**config.mk**
```make
export PLATFORM = asap7
export DESIGN_NAME = rr_arbiter_4to1_64
export DESIGN_NICKNAME = d
export VERILOG_FILES = /design/src/rtl/arb_pkg.sv /design/src/rtl/mux4_64.sv /design/src/rtl/rr_pick4.sv /design/src/rtl/rr_arbiter_4to1_64.sv
export SDC_FILE = /design/constraint.sdc
export NUM_CORES = 1
export LEC_CHECK = 0
export BUFFER_PORTS_ARGS = -buffer_cell BUFx2_ASAP7_75t_R
export CORE_MARGIN = 3
export CORE_UTILIZATION = 54
export CORNER = TC
export CTS_BUF_LIST = BUFx8_ASAP7_75t_R
export CTS_CLUSTER_SIZE = 16
export DETAILED_ROUTE_END_ITERATION = 8
export GPL_TIMING_DRIVEN = 0
export PLACE_DENSITY_LB_ADDON = 0.3
export SLEW_MARGIN = 20
export SYNTH_ARGS = -nofsm -noshare
export SYNTH_HDL_FRONTEND = slang
export SYNTH_HIERARCHICAL = 1
export SYNTH_MINIMUM_KEEP_SIZE = 0
export SYNTH_SLANG_ARGS = --single-unit
```
**constraint.sdc**
```tcl
# times in ps, capacitances in fF
create_clock -name i_clk -period 710 [get_ports i_clk]
set_clock_uncertainty 10 [all_clocks]
set_input_delay 35.5 -clock i_clk [delete_from_list [all_inputs] [get_ports i_clk]]
set_output_delay 35.5 -clock i_clk [all_outputs]
set_load 1 [all_outputs]
```
**src/rtl/arb_pkg.sv**
```systemverilog
// Shared types for the 4-requester round-robin arbiter.
// Latency: none (types and a pure decode helper only).
// Backpressure: not applicable.
package arb_pkg;

  localparam int N_REQ = 4;

  typedef logic [1:0] grant_t;

  typedef enum logic {
    EMPTY = 1'b0,
    FULL  = 1'b1
  } arb_state_t;

  function automatic logic [N_REQ-1:0] onehot(input grant_t g);
    logic [N_REQ-1:0] r;
    r    = '0;
    r[g] = 1'b1;
    return r;
  endfunction

endpackage

```
**src/rtl/mux4_64.sv**
```systemverilog
// 4:1 payload select feeding the arbiter output register.
// Latency: purely combinational.
// Backpressure: none.
module mux4_64 #(
  parameter int W = 64
) (
  input  logic [W-1:0] d0,
  input  logic [W-1:0] d1,
  input  logic [W-1:0] d2,
  input  logic [W-1:0] d3,
  input  logic [1:0]   sel,
  output logic [W-1:0] y
);

  always_comb begin
    y = d0;
    case (sel)
      2'd0: y = d0;
      2'd1: y = d1;
      2'd2: y = d2;
      2'd3: y = d3;
      default: y = d0;
    endcase
  end

endmodule

```
**src/rtl/rr_pick4.sv**
```systemverilog
// Round-robin picker: first set request bit at or after ptr, wrapping mod 4.
// Latency: purely combinational.
// Backpressure: none; found=0 when no bit is set.
module rr_pick4
  import arb_pkg::*;
(
  input  logic [N_REQ-1:0] req,
  input  grant_t           ptr,
  output logic             found,
  output grant_t           winner
);

  grant_t idx;

  // Walk from the farthest offset back to ptr so the nearest set bit wins.
  always_comb begin
    found  = 1'b0;
    winner = ptr;
    idx    = ptr;
    for (int i = N_REQ - 1; i >= 0; i--) begin
      idx = ptr + grant_t'(i);
      if (req[idx]) begin
        found  = 1'b1;
        winner = idx;
      end
    end
  end

endmodule

```
**src/rtl/rr_arbiter_4to1_64.sv**
```systemverilog
// Round-robin 4:1 arbiter into one registered 64-bit output; ARB_BURST_LOCK_EN adds burst locking.
// Latency: 1 cycle from request handshake to o_valid; full throughput with i_ready held high.
// Backpressure: o_req_ready stays low while the output register is full and i_ready is low.
module rr_arbiter_4to1_64
  import arb_pkg::*;
#(
  parameter int DATA_W = 64
) (
  input  logic              i_clk,
  input  logic              i_reset,
  input  logic [N_REQ-1:0]  i_req_valid,
  input  logic [DATA_W-1:0] i_req_data_0,
  input  logic [DATA_W-1:0] i_req_data_1,
  input  logic [DATA_W-1:0] i_req_data_2,
  input  logic [DATA_W-1:0] i_req_data_3,
`ifdef ARB_BURST_LOCK_EN
  input  logic [N_REQ-1:0]  i_req_last,
`endif
  output logic [N_REQ-1:0]  o_req_ready,
  output logic              o_valid,
  output logic [DATA_W-1:0] o_data,
  output grant_t            o_grant,
  input  logic              i_ready
);

  arb_state_t        state;
  arb_state_t        state_nxt;
  grant_t            ptr;
  grant_t            win;
  logic              found;
  logic              can_load;
  logic              take;
  logic [N_REQ-1:0]  eligible;
  logic [DATA_W-1:0] mux_dat;

`ifdef ARB_BURST_LOCK_EN
  logic   locked;
  grant_t lock_id;

  // While a burst is open only its owner may compete.
  always_comb begin
    eligible = i_req_valid;
    if (locked) eligible = i_req_valid & onehot(lock_id);
  end
`else
  assign eligible = i_req_valid;
`endif

  rr_pick4 u_pick (
    .req    (eligible),
    .ptr    (ptr),
    .found  (found),
    .winner (win)
  );

  mux4_64 #(
    .W (DATA_W)
  ) u_mux (
    .d0  (i_req_data_0),
    .d1  (i_req_data_1),
    .d2  (i_req_data_2),
    .d3  (i_req_data_3),
    .sel (win),
    .y   (mux_dat)
  );

  assign can_load    = (state == EMPTY) || i_ready;
  assign take        = can_load && found && !i_reset;
  assign o_req_ready = take ? onehot(win) : '0;
  assign o_valid     = (state == FULL);

  always_ff @(posedge i_clk) begin
    if (i_reset) state <= EMPTY;
    else         state <= state_nxt;
  end

  always_comb begin
    state_nxt = state;
    if (can_load) state_nxt = found ? FULL : EMPTY;
  end

  always_ff @(posedge i_clk) begin
    if (i_reset) begin
      o_data  <= '0;
      o_grant <= '0;
    end else if (take) begin
      o_data  <= mux_dat;
      o_grant <= win;
    end
  end

`ifdef ARB_BURST_LOCK_EN
  // Pointer moves only when a burst closes, so the owner keeps its turn.
  always_ff @(posedge i_clk) begin
    if (i_reset) begin
      ptr     <= '0;
      locked  <= 1'b0;
      lock_id <= '0;
    end else if (take) begin
      if (i_req_last[win]) begin
        ptr    <= win + 2'd1;
        locked <= 1'b0;
      end else begin
        locked  <= 1'b1;
        lock_id <= win;
      end
    end
  end
`else
  always_ff @(posedge i_clk) begin
    if (i_reset)   ptr <= '0;
    else if (take) ptr <= win + 2'd1;
  end
`endif

endmodule

```
==> reports/metrics.csv, run 1 <==
metric,value,unit
RSZ-0062 raised after global routing,no,
"Seq/Total Area, Yosys",0.215,
post-cts repair resize count,0,
status,finished clean,
endpoint type of the worst setup path,flip-flop,
Fillers,933,
Slew HR,0.753,
H-tree depth,3,
number of distinct library cells after synthesis,27,
# Post-CTS Setup Buffers,0,
Tmin final,359,ps
placed cell areas,121,um2
# diodes,0,
clk root buf,BUFx8,
IO Count,334,
total negative slack,0,ps
drt pass-1 iters,4,
Die H,19.2,um
WP data required,740,ps
hold crit path type,input pin to flip-flop,
Startpoint Class,flip-flop,
f_max,2.79,GHz
Slew Limit Fails,0,
Die X,19.2,um
residual DRC count,0,
pre-CTS setup slack,351,ps
M3 usage,0.161,
vias per cell,6.56,
Total Routing Usage GR,0.0999,
Crit Path Category,flip-flop to flip-flop,
worst slew pin tran,79.0,ps
Wirelength per Cell,2.48,um
Post-Syn Nets,1091,
hold_ws,31.0,ps
Clock Sinks,69,
vias in the first global route,7980,
Core Box Area,167,um2
share of the synthesized area in the top cell type,0.215,
reg2reg setup slack,351,ps
hold buffer count at CTS,0,
TritonCTS clock tree,done,
Yosys top cell by area,DFFHQNx1,
Worst VDD drop,1.46,mV
Synth Warn #,34,
IO buf count,331,
Global Route M4 Usage,0.0853,
GR Util M2,0.175,
Gate Count Post-Synth,828,
WP data arrival,389,ps
"flops & latches, synth",69,
layout cell share with drive strength beyond 1,0.529,
Synth Area per Inst,0.113,um2
clock latency on the worst-skew pair,52,ps
Starting Density,0.563,
Post-DP HPWL,2710,um
number of setup violations in the final report,0,
pin count of the biggest net entering global routing,11,
maxcap violations,0,
fin nets,1433,
final hold viol count,0,
first-pass GRT wire length,4500,um
CTS buffer count,9,
"antenna viol nets, final",0,
# rows,47,
GP Congestion,0.578,
Layout area overhead,30.8,%
gr busiest metal,M2,
Power Density,4460,nW/um2
Max Root-Sink Buffers,2,
Setup WS post-layout,351,ps
Synth Cell Area,93.7,um2
total die area,368,um2
final WL,3140,um
final instance area,123,um2
final critical-path share of the clock period,0.506,
drt first-iter violations,190,
gr ovfl total,0,
Synth area leaders,"DFFHQNx1 (21%), OA211x2 (16%), AOI211x1 (13%)",
clock edge transition at the registers on the reported setup and hold paths,15,ps
CP Max Fanout,10,
LEAKAGE,0.100,uW
via count,8316,
==> layer usage <==
metal / routed length (um) / vias to the layer above
M7: 0 / -
M6: 0 / 0
M5: 422 / 2
M4: 615 / 211
M3: 1180 / 695
M2: 924 / 4036
M1: - / 3372
==> power breakdown <==
| group | leakage (uW) | switching [uW] | internal [uW] |
|---|---|---|---|
| Clock | 0.00257 | 40.4 | 49.0 |
| Combinational | 0.0820 | 144 | 154 |
| Sequential | 0.0156 | 12.8 | 146 |
==> cell usage in the layout (no fill, tap or decap) <==
cell type	instances
BUFx3	4
AO221x1	1
BUFx12f	11
NOR2x1	3
AOI211x1	67
BUFx6f	15
XOR2x2	1
OA211x2	128
BUFx4f	3
AOI21x1	2
AOI22x1	1
INVx1	207
OAI22x1	1
AND4x1	1
BUFx8	10
NAND2x1	128
OR4x1	1
AND3x1	1
DFFHQNx1	69
NAND3x1	1
BUFx2	374
AO21x1	69
INVx2	3
AND3x2	4
AO22x1	1
OR2x2	1
OA21x2	3
NOR2x2	64
==> cells by family after synthesis <==
family / synth area share
AND/OR/NAND/NOR: 0.232
XOR/XNOR: 0.00171
flip-flops: 0.215
AO/OA/AOI/OAI: 0.361
buffers and inverters: 0.191
==> worst paths after layout <==
kind / startpoint / end / depth (start not counted)
worst min-delay path: i_reset / o_grant[0]$_SDFFE_PP0P_ / 4
worst max register to register: ptr[0]$_SDFFE_PP0P_ / o_data[61]$_SDFFE_PP0P_ / 10
worst max-delay path: ptr[0]$_SDFFE_PP0P_ / o_data[61]$_SDFFE_PP0P_ / 10
worst min register to register: ptr[0]$_SDFFE_PP0P_ / ptr[0]$_SDFFE_PP0P_ / 1
==> flip-flops by register name, indices dropped and copies added (netlist names) <==
name,cells
o_grant,2
o_data,64
o_valid,1
ptr,2
==> Yosys cell counts (all sizes together) <==
cell,instances
AND3,5
AND4,1
AO21,69
AO22,1
AO221,1
AOI21,2
AOI211,67
AOI22,1
BUF,76
DFFHQN,69
INV,205
NAND2,128
NAND3,1
NOR2,67
OA21,3
OA211,128
OAI22,1
OR2,1
OR4,1
XOR2,1
==> worst max-delay path, stage by stage (launching register included) <==
cell and delay, ps:
DFFHQNx1 56, INVx1 25, INVx2 14, AO22x1 30, AOI22x1 15, OA21x2 33, INVx1 39, BUFx2 44
OA211x2 47, NOR2x2 12, AO21x1 18
==> final cells by class <==
| type | instances | area [um2] | share of cell area |
|---|---|---|---|
| well taps | 94 | 2.74 | 0.0224 |
| plain buffers | 76 | 8.91 | 0.0727 |
| flip-flops and latches | 69 | 20.1 | 0.164 |
| clock inverters | 5 | 0.248 | 0.00202 |
| clock buffers | 10 | 1.75 | 0.0143 |
| multi-input cells | 478 | 55.7 | 0.454 |
| inverters | 205 | 8.98 | 0.0733 |
| repair buffers | 331 | 24.1 | 0.197 |
==> per-stage QoR <==
step / std cells / utilization / total power (uW)
4_1_cts: 1268 / 0.736 / 549
2_1_floorplan: 828 / - / 387
3_5_place_dp: 1253 / 0.724 / 462
3_3_place_gp: 1253 / 0.724 / 460
5_1_grt: 1268 / 0.736 / 566
6_report: 1268 / 0.736 / 546
Power figures use the tool's default switching activity.
==> run 2, diff against run 1 <==
CORE_UTILIZATION = 46   (was 54)
clock period = 295 ps   (was 710 ps; I/O delays follow)
==> run 2 against run 1 <==
The run now ends with negative setup slack unresolved. Total power rose to 2.6 times the previous value. Setup slack got worse by 380 ps. Critical path depth rose by 2. Count of clock-buffer cells in the layout did not move. Flip-flop and latch count did not move. Cell area rose by 6.4%. Non-clock buffer count rose by 25. Via count rose by 3.5%. Maximum frequency rose by 9.3%. Combinational power rose to 2.8 times the previous value. First-iteration DRC count rose by 16%. Sequential power rose by 140%. Critical path type unchanged. Largest cell class unchanged.
==> reports/metrics.csv, run 2 (synthesis gave the netlist of run 1 again) <==
metric,value,unit,change
Slew Limit Fails,0,,unchanged
sequential group share of total power,0.265,,-0.025
Total Routing Usage GR,0.0956,,-0.00422
register area,20.1,um2,unchanged
Slew HR,0.824,,+0.0709
final hold viol count,0,,unchanged
final critical-path share of the clock period,1.11,,+0.608
layout cell share with drive strength beyond 1,0.550,,+0.0210
Largest regs,"o_data x64, o_grant x2, ptr x2",,
pin count of the biggest net entering global routing,12,,+1
pre-CTS setup slack,-72.0,ps,-422 ps
Crit Path Category,flip-flop to flip-flop,,
residual DRC count,0,,unchanged
first-pass GRT wire length,4760,um,+5.8%
multi-input combinational cell area,56.3,um2,+1.1%
# rows,51,,+8.5%
endpoint type of the worst setup path,flip-flop,,
drt pass-1 iters,4,,unchanged
max FFs per register,64,,unchanged
via count,8604,,+3.5%
number of setup violations in the final report,68,,+68
CP Max Fanout,8,,-2
GP Congestion,0.557,,-3.7%
"Cell Chain, Critical Path","INVx2, INVx2, AO21x1, AO221x1, OA21x2, BUFx12f, BUFx12f, BUFx12f, NAND2x1, OA211x2, NOR2x2, AO21x1",,
most frequent cells in the layout,"BUFx2 (351), INVx1 (201), OA211x2 (128)",,
final core occ,0.667,,-0.0689
Reg2Reg Depth,12,,+2
Worst VDD drop,3.36,mV,+130%
Core Box Area,196,um2,+17%
Internal,927,uW,+170%
Max Root-Sink Buffers,2,,unchanged
"commonest non-fill, non-tap cell in the layout",BUFx2,,
clock latency on the worst-skew pair,54,ps,about the same
"antenna viol nets, final",0,,unchanged
Slowest cell on crit path,DFFHQNx1,,
clock edge transition at the registers on the reported setup and hold paths,15,ps,about the same
IO buf count,331,,unchanged
CP peak stage delay,58,ps,about the same
Setup WS post-layout,-33.5,ps,-384 ps
Layout area overhead,39.2,%,
Power Density,11000,nW/um2,+150%
WP data arrival,368,ps,-21 ps
hold path cells,4,,unchanged
fin nets,1458,,+1.7%
f_max,3.04,GHz,+9.3%
Fillers,1167,,+25%
RSZ-0062 raised after global routing,yes,,
maxcap violations,0,,unchanged
worst slew pin tran,56.3,ps,-22.7 ps
drt first-iter violations,221,,+16%
Post-DP HPWL,2800,um,+3.4%
Top reg by flops,o_data,,
final WL,3400,um,+8.0%
cell mode on critical path,BUFx12f,,
Wirelength per Cell,2.61,um,+5.2%
Tmin final,328,ps,-30.6 ps
failing checks,negative setup slack,,
hold crit path type,input pin to flip-flop,,
vias in the first global route,8160,,+2.3%
CP Depth,12,,+2
sw frac,0.357,,-0.00458
IO Count,334,,unchanged
Combinational Power Share,0.579,,+0.033
status,"finished, violations left",,
CP Buf/Inv Count,5,,+1
clk root buf,BUFx8,,
WP data required,335,ps,-405 ps
LEAKAGE,0.113,uW,+13%
Die H,20.3,um,+5.7%
H-tree depth,3,,unchanged
hold buffer count at CTS,0,,unchanged
vias per cell,6.61,,+0.76%
Clock Sinks,69,,unchanged
Die X,20.3,um,+5.7%
Starting Density,0.479,,-0.0836
total die area,411,um2,+12%
TritonCTS clock tree,done,,
NetSw,514,uW,+160%
Startpoint Class,flip-flop,,
CTS buffer count,9,,unchanged
gr ovfl total,0,,unchanged
# diodes,0,,unchanged
"CP delay by family, top",compound AO/OA/AOI/OAI gates,,
clock share of power,0.156,,-0.008
## run 2: worst paths after layout
check	startpoint	end	slack, ps
worst min register to register	o_data[0]$_SDFFE_PP0P_	o_data[0]$_SDFFE_PP0P_	58
worst max-delay path	ptr[0]$_SDFFE_PP0P_	o_data[52]$_SDFFE_PP0P_	-33
worst min-delay path	i_reset	o_grant[0]$_SDFFE_PP0P_	7
worst max register to register	ptr[0]$_SDFFE_PP0P_	o_data[52]$_SDFFE_PP0P_	-33
## run 2: worst register-to-register path, stage by stage, from the launching register on
cell and delay (ps):
DFFHQNx1 58, INVx2 17, INVx2 11, AO21x1 21
AO221x1 30, OA21x2 24, BUFx12f 27, BUFx12f 25
BUFx12f 22, NAND2x1 14, OA211x2 30, NOR2x2 13
AO21x1 22
## run 2: final cells by class
class	count	share of cell area
Inverter	205	0.0698
Tap cell	102	0.0228
Timing Repair Buffer	357	0.222
Clock inverter	6	0.00279
Sequential cell	69	0.154
Clock buffer	10	0.0134
Buffer	75	0.0829
Multi-Input combinational cell	478	0.432
## run 2: power groups by stage
stage | clock (uW) | combinational, uW | sequential, uW
detailed placement | 0 | 726 | 391
global placement | 0 | 724 | 390
floorplan | 0 | 546 | 387
global route | 238 | 870 | 384
CTS | 228 | 818 | 382
finish | 225 | 834 | 382
## run 2: what timing repair did
item,in CTS,in global routing
setup endpoints to repair,68,69
gates resized for setup,95,24
setup buffers,10,1
pin swaps,1,24
cloned,13,2
## run 2: stage by stage
step | hold WS, ps | instances | cell area (um2) | setup TNS [ps] | power (uW)
after global placement | 54.2 | 1261 | 121 | -4377 | 1110
after CTS | 5.30 | 1299 | 129 | -1849 | 1430
after detailed placement | 52.9 | 1261 | 121 | -4316 | 1120
after floorplan | 50.2 | 828 | 93.8 | -1810 | 933
after global routing | 6.64 | 1302 | 130 | -2712 | 1490
final | 6.99 | 1302 | 130 | -1973 | 1440
## run 2: layer usage
layer | routed length [um] | GRT usage
M2 | 1020 | 0.167
M3 | 1310 | 0.157
M4 | 602 | 0.0798
M5 | 459 | 0.0761
M6 | 0 | 0
M7 | 0 | 0
==> run 3, diff against run 2 <==
ABC_AREA = 1   (was not set)
CORE_MARGIN = not set   (was 3)
CORE_UTILIZATION = 49   (was 46)
GPL_TIMING_DRIVEN = not set   (was 0)
==> run 3 against run 2 <==
The flow still finishes with violations (negative setup slack). Setup slack lost 76 ps. Critical path type is now flip-flop to output port. Flip-flop and latch count unchanged. Combinational power rose to 3.6 times the previous value. Final cell count rose by 31%. Utilization grew 0.54 points. Sequential share of layout area fell by 3.7 points. Cell area up 32%. Largest power group unchanged. Largest cell class unchanged. Total power increased to 2.7 times the previous value. Via count increased by 19%. Maximum frequency down 19%. Register-to-register slack lost 75 ps. First-iteration DRC count shrank 34%.
==> reports/metrics.csv, run 3 <==
metric,value,unit,change
Slowest cell on crit path,DFFHQNx1,,
Max Root-Sink Buffers,2,,unchanged
failing checks,negative setup slack,,
final critical-path share of the clock period,1.37,,+0.257
LEAKAGE,0.147,uW,+30%
Slew HR,0.639,,-0.185
total die area,327,um2,-20%
pin count of the biggest net entering global routing,70,,+58
Largest regs,"o_data x64, o_grant x2, ptr x2",,
total negative slack,-7000,ps,-5028 ps
max FFs per register,64,,unchanged
"flops & latches, synth",69,,unchanged
TritonCTS clock tree,done,,
endpoint type of the worst setup path,output port,,
# diodes,0,,unchanged
clock edge transition at the registers on the reported setup and hold paths,15,ps,about the same
clk root buf,BUFx8,,
Synth Cell Area,127,um2,+35%
vias per cell,6.00,,-9.2%
Core Box Area,255,um2,+31%
CTS buffer count,9,,unchanged
maxcap violations,0,,unchanged
IO buf count,333,,+0.60%
hold_ws,0.441,ps,-6.55 ps
drt pass-1 iters,4,,unchanged
Gate Count Post-Synth,1193,,+44%
share of the synthesized area in the top cell type,0.162,,-0.0529
most frequent cells in the layout,"INVx1 (333), BUFx2 (332), NOR2x1 (159)",,
Yosys top cell by area,NOR3x1,,
final WL,3080,um,-9.3%
Setup WS post-layout,-109,ps,-75.8 ps
Clock Sinks,69,,unchanged
"commonest non-fill, non-tap cell in the layout",INVx1,,
hold crit path type,input pin to flip-flop,,
Wirelength per Cell,1.81,um,-31%
Power Density,22300,nW/um2,+100%
most common cell in the netlist,INVx1,,
Die H,18.1,um,-11%
gr ovfl total,0,,unchanged
fin nets,1845,,+27%
first-pass GRT wire length,4730,um,-0.63%
clock latency on the worst-skew pair,52,ps,about the same
Startpoint Class,flip-flop,,
"Cell Chain, Critical Path","INVx3, INVx8, NAND2x2, OAI21x1, NOR2x2, INVx2, BUFx3, OR4x1, INVx1, NOR2x2, BUFx6f, NAND3x2, NOR2x1, BUFx3",,
Post-DP HPWL,2350,um,-16%
Starting Density,0.497,,+0.0175
CP Max Fanout,6,,-2
WP data required,270,ps,-65 ps
Combinational Power Share,0.783,,+0.204
Slew Limit Fails,0,,unchanged
sequential group share of total power,0.157,,-0.108
# rows,59,,+16%
NetSw,1810,uW,+250%
"Seq/Total Area, Yosys",0.159,,-0.0562
via count,10200,,+19%
Total Routing Usage GR,0.110,,+0.0147
Synth Warn #,34,,unchanged
WP data arrival,380,ps,+11 ps
vias in the first global route,10300,,+26%
clock share of power,0.060,,-0.096
Synth Area per Inst,0.106,um2,-6.0%
Commonest cells post-synth,"INVx1 (334), NOR2x1 (165), OAI21x1 (142)",,
top_reg_cell synth,DFFHQNx1,,
Final Non-Filler Cells,1703,,+31%
GP Congestion,0.551,,-1.0%
Die X,18.1,um,-11%
number of setup violations in the final report,73,,+7.4%
Crit Path Category,flip-flop to output port,,
drt first-iter violations,146,,-34%
worst slew pin tran,115,ps,+59.1 ps
"antenna viol nets, final",0,,unchanged
layout cell share with drive strength beyond 1,0.392,,-0.158
Worst VDD drop,9.91,mV,+190%
status,"finished, violations left",,
final hold viol count,0,,unchanged
f_max,2.47,GHz,-19%
Internal,2010,uW,+120%
Top reg by flops,o_data,,
RSZ-0062 raised after global routing,yes,,
Synth area leaders,"NOR3x1 (16%), DFFHQNx1 (16%), OAI21x1 (13%)",,
number of distinct library cells after synthesis,26,,-3.7%
CP peak stage delay,60,ps,+2 ps
IO Count,334,,unchanged
ys async rst share,0,,unchanged
Tmin final,404,ps,+75.8 ps
Layout area overhead,35.4,%,
sw frac,0.474,,+0.117
Post-Syn Nets,1456,,+33%
residual DRC count,0,,unchanged
H-tree depth,3,,unchanged
placed insts,1643,,+30%
==> run 3: worst max-delay path, delay by kind of cell, from the launching register on <==
kind | cells | cell delay, ps
and+or+nand+nor | 6 | 115
DFF | 1 | 60
buffers and inverters | 7 | 130
AOI/OAI and AO/OA | 1 | 19
==> run 3: repair_timing <==
action / in CTS / in global routing
setup buffers: 21 / 7
hold buffers: 1 / 0
cloned: 13 / 12
gates resized for setup: 78 / 66
setup endpoints to repair: 73 / 73
pin swaps: 15 / 64
hold endpoints to repair: 1 / 0
==> run 3: layer usage <==
layer / GRT usage / up-vias / wire [um]
M1: - / 4272 / -
M2: 0.239 / 5172 / 1120
M3: 0.222 / 588 / 1460
M4: 0.0363 / 192 / 303
M5: 0.0420 / 0 / 196
M6: 0 / 0 / 0
M7: 0 / - / 0
==> run 3: path summary, 6_finish.rpt <==
| check | startpoint | depth (start not counted) | slack [ps] | end |
|---|---|---|---|---|
| setup / recovery | ptr[0]$_SDFFE_PP0P_ | 14 | -109 | o_req_ready[0] |
| hold / removal | i_req_data_3[52] | 6 | 0.4 | o_data[52]$_SDFFE_PP0P_ |
| setup reg to reg | ptr[0]$_SDFFE_PP0P_ | 18 | -108 | o_data[6]$_SDFFE_PP0P_ |
| hold reg to reg | o_grant[0]$_SDFFE_PP0P_ | 3 | 53 | o_grant[0]$_SDFFE_PP0P_ |
==> run 3: power groups by stage <==
stage | combinational, uW | sequential [uW] | clock (uW)
floorplan | 2130 | 602 | 0
global placement | 2470 | 609 | 0
detailed placement | 2490 | 611 | 0
CTS | 2800 | 602 | 233
global route | 3120 | 608 | 240
finish | 2990 | 601 | 229
==> run 3: cell families after synthesis <==
| family | Yosys count | share of synthesized area |
|---|---|---|
| AO/OA/AOI/OAI | 149 | 0.136 |
| XOR/XNOR | 3 | 0.00379 |
| AND/OR/NAND/NOR | 552 | 0.509 |
| flip-flops | 69 | 0.159 |
| buffers and inverters | 420 | 0.192 |
==> run 3: stage by stage <==
stage / setup WS (ps) / cell area, um2 / power [uW] / util
2_1_floorplan: -92.5 / 129 / 2740 / -
3_3_place_gp: -99.6 / 156 / 3080 / 0.610
3_5_place_dp: -102 / 156 / 3100 / 0.610
4_1_cts: -115 / 166 / 3630 / 0.650
5_1_grt: -125 / 172 / 3970 / 0.673
6_report: -109 / 172 / 3820 / 0.673
==> run 3: layout make-up <==
type / count / area (um2)
timing repair buffer: 457 / 46.1
clock buffer: 11 / 1.92
inverter: 340 / 15.2
tap: 118 / 3.44
sequential: 69 / 20.1
timing repair inverter: 1 / 0.0437
fill: 1320 / 83.7
multi-input combinational: 704 / 84.9
clock inverter: 3 / 0.160
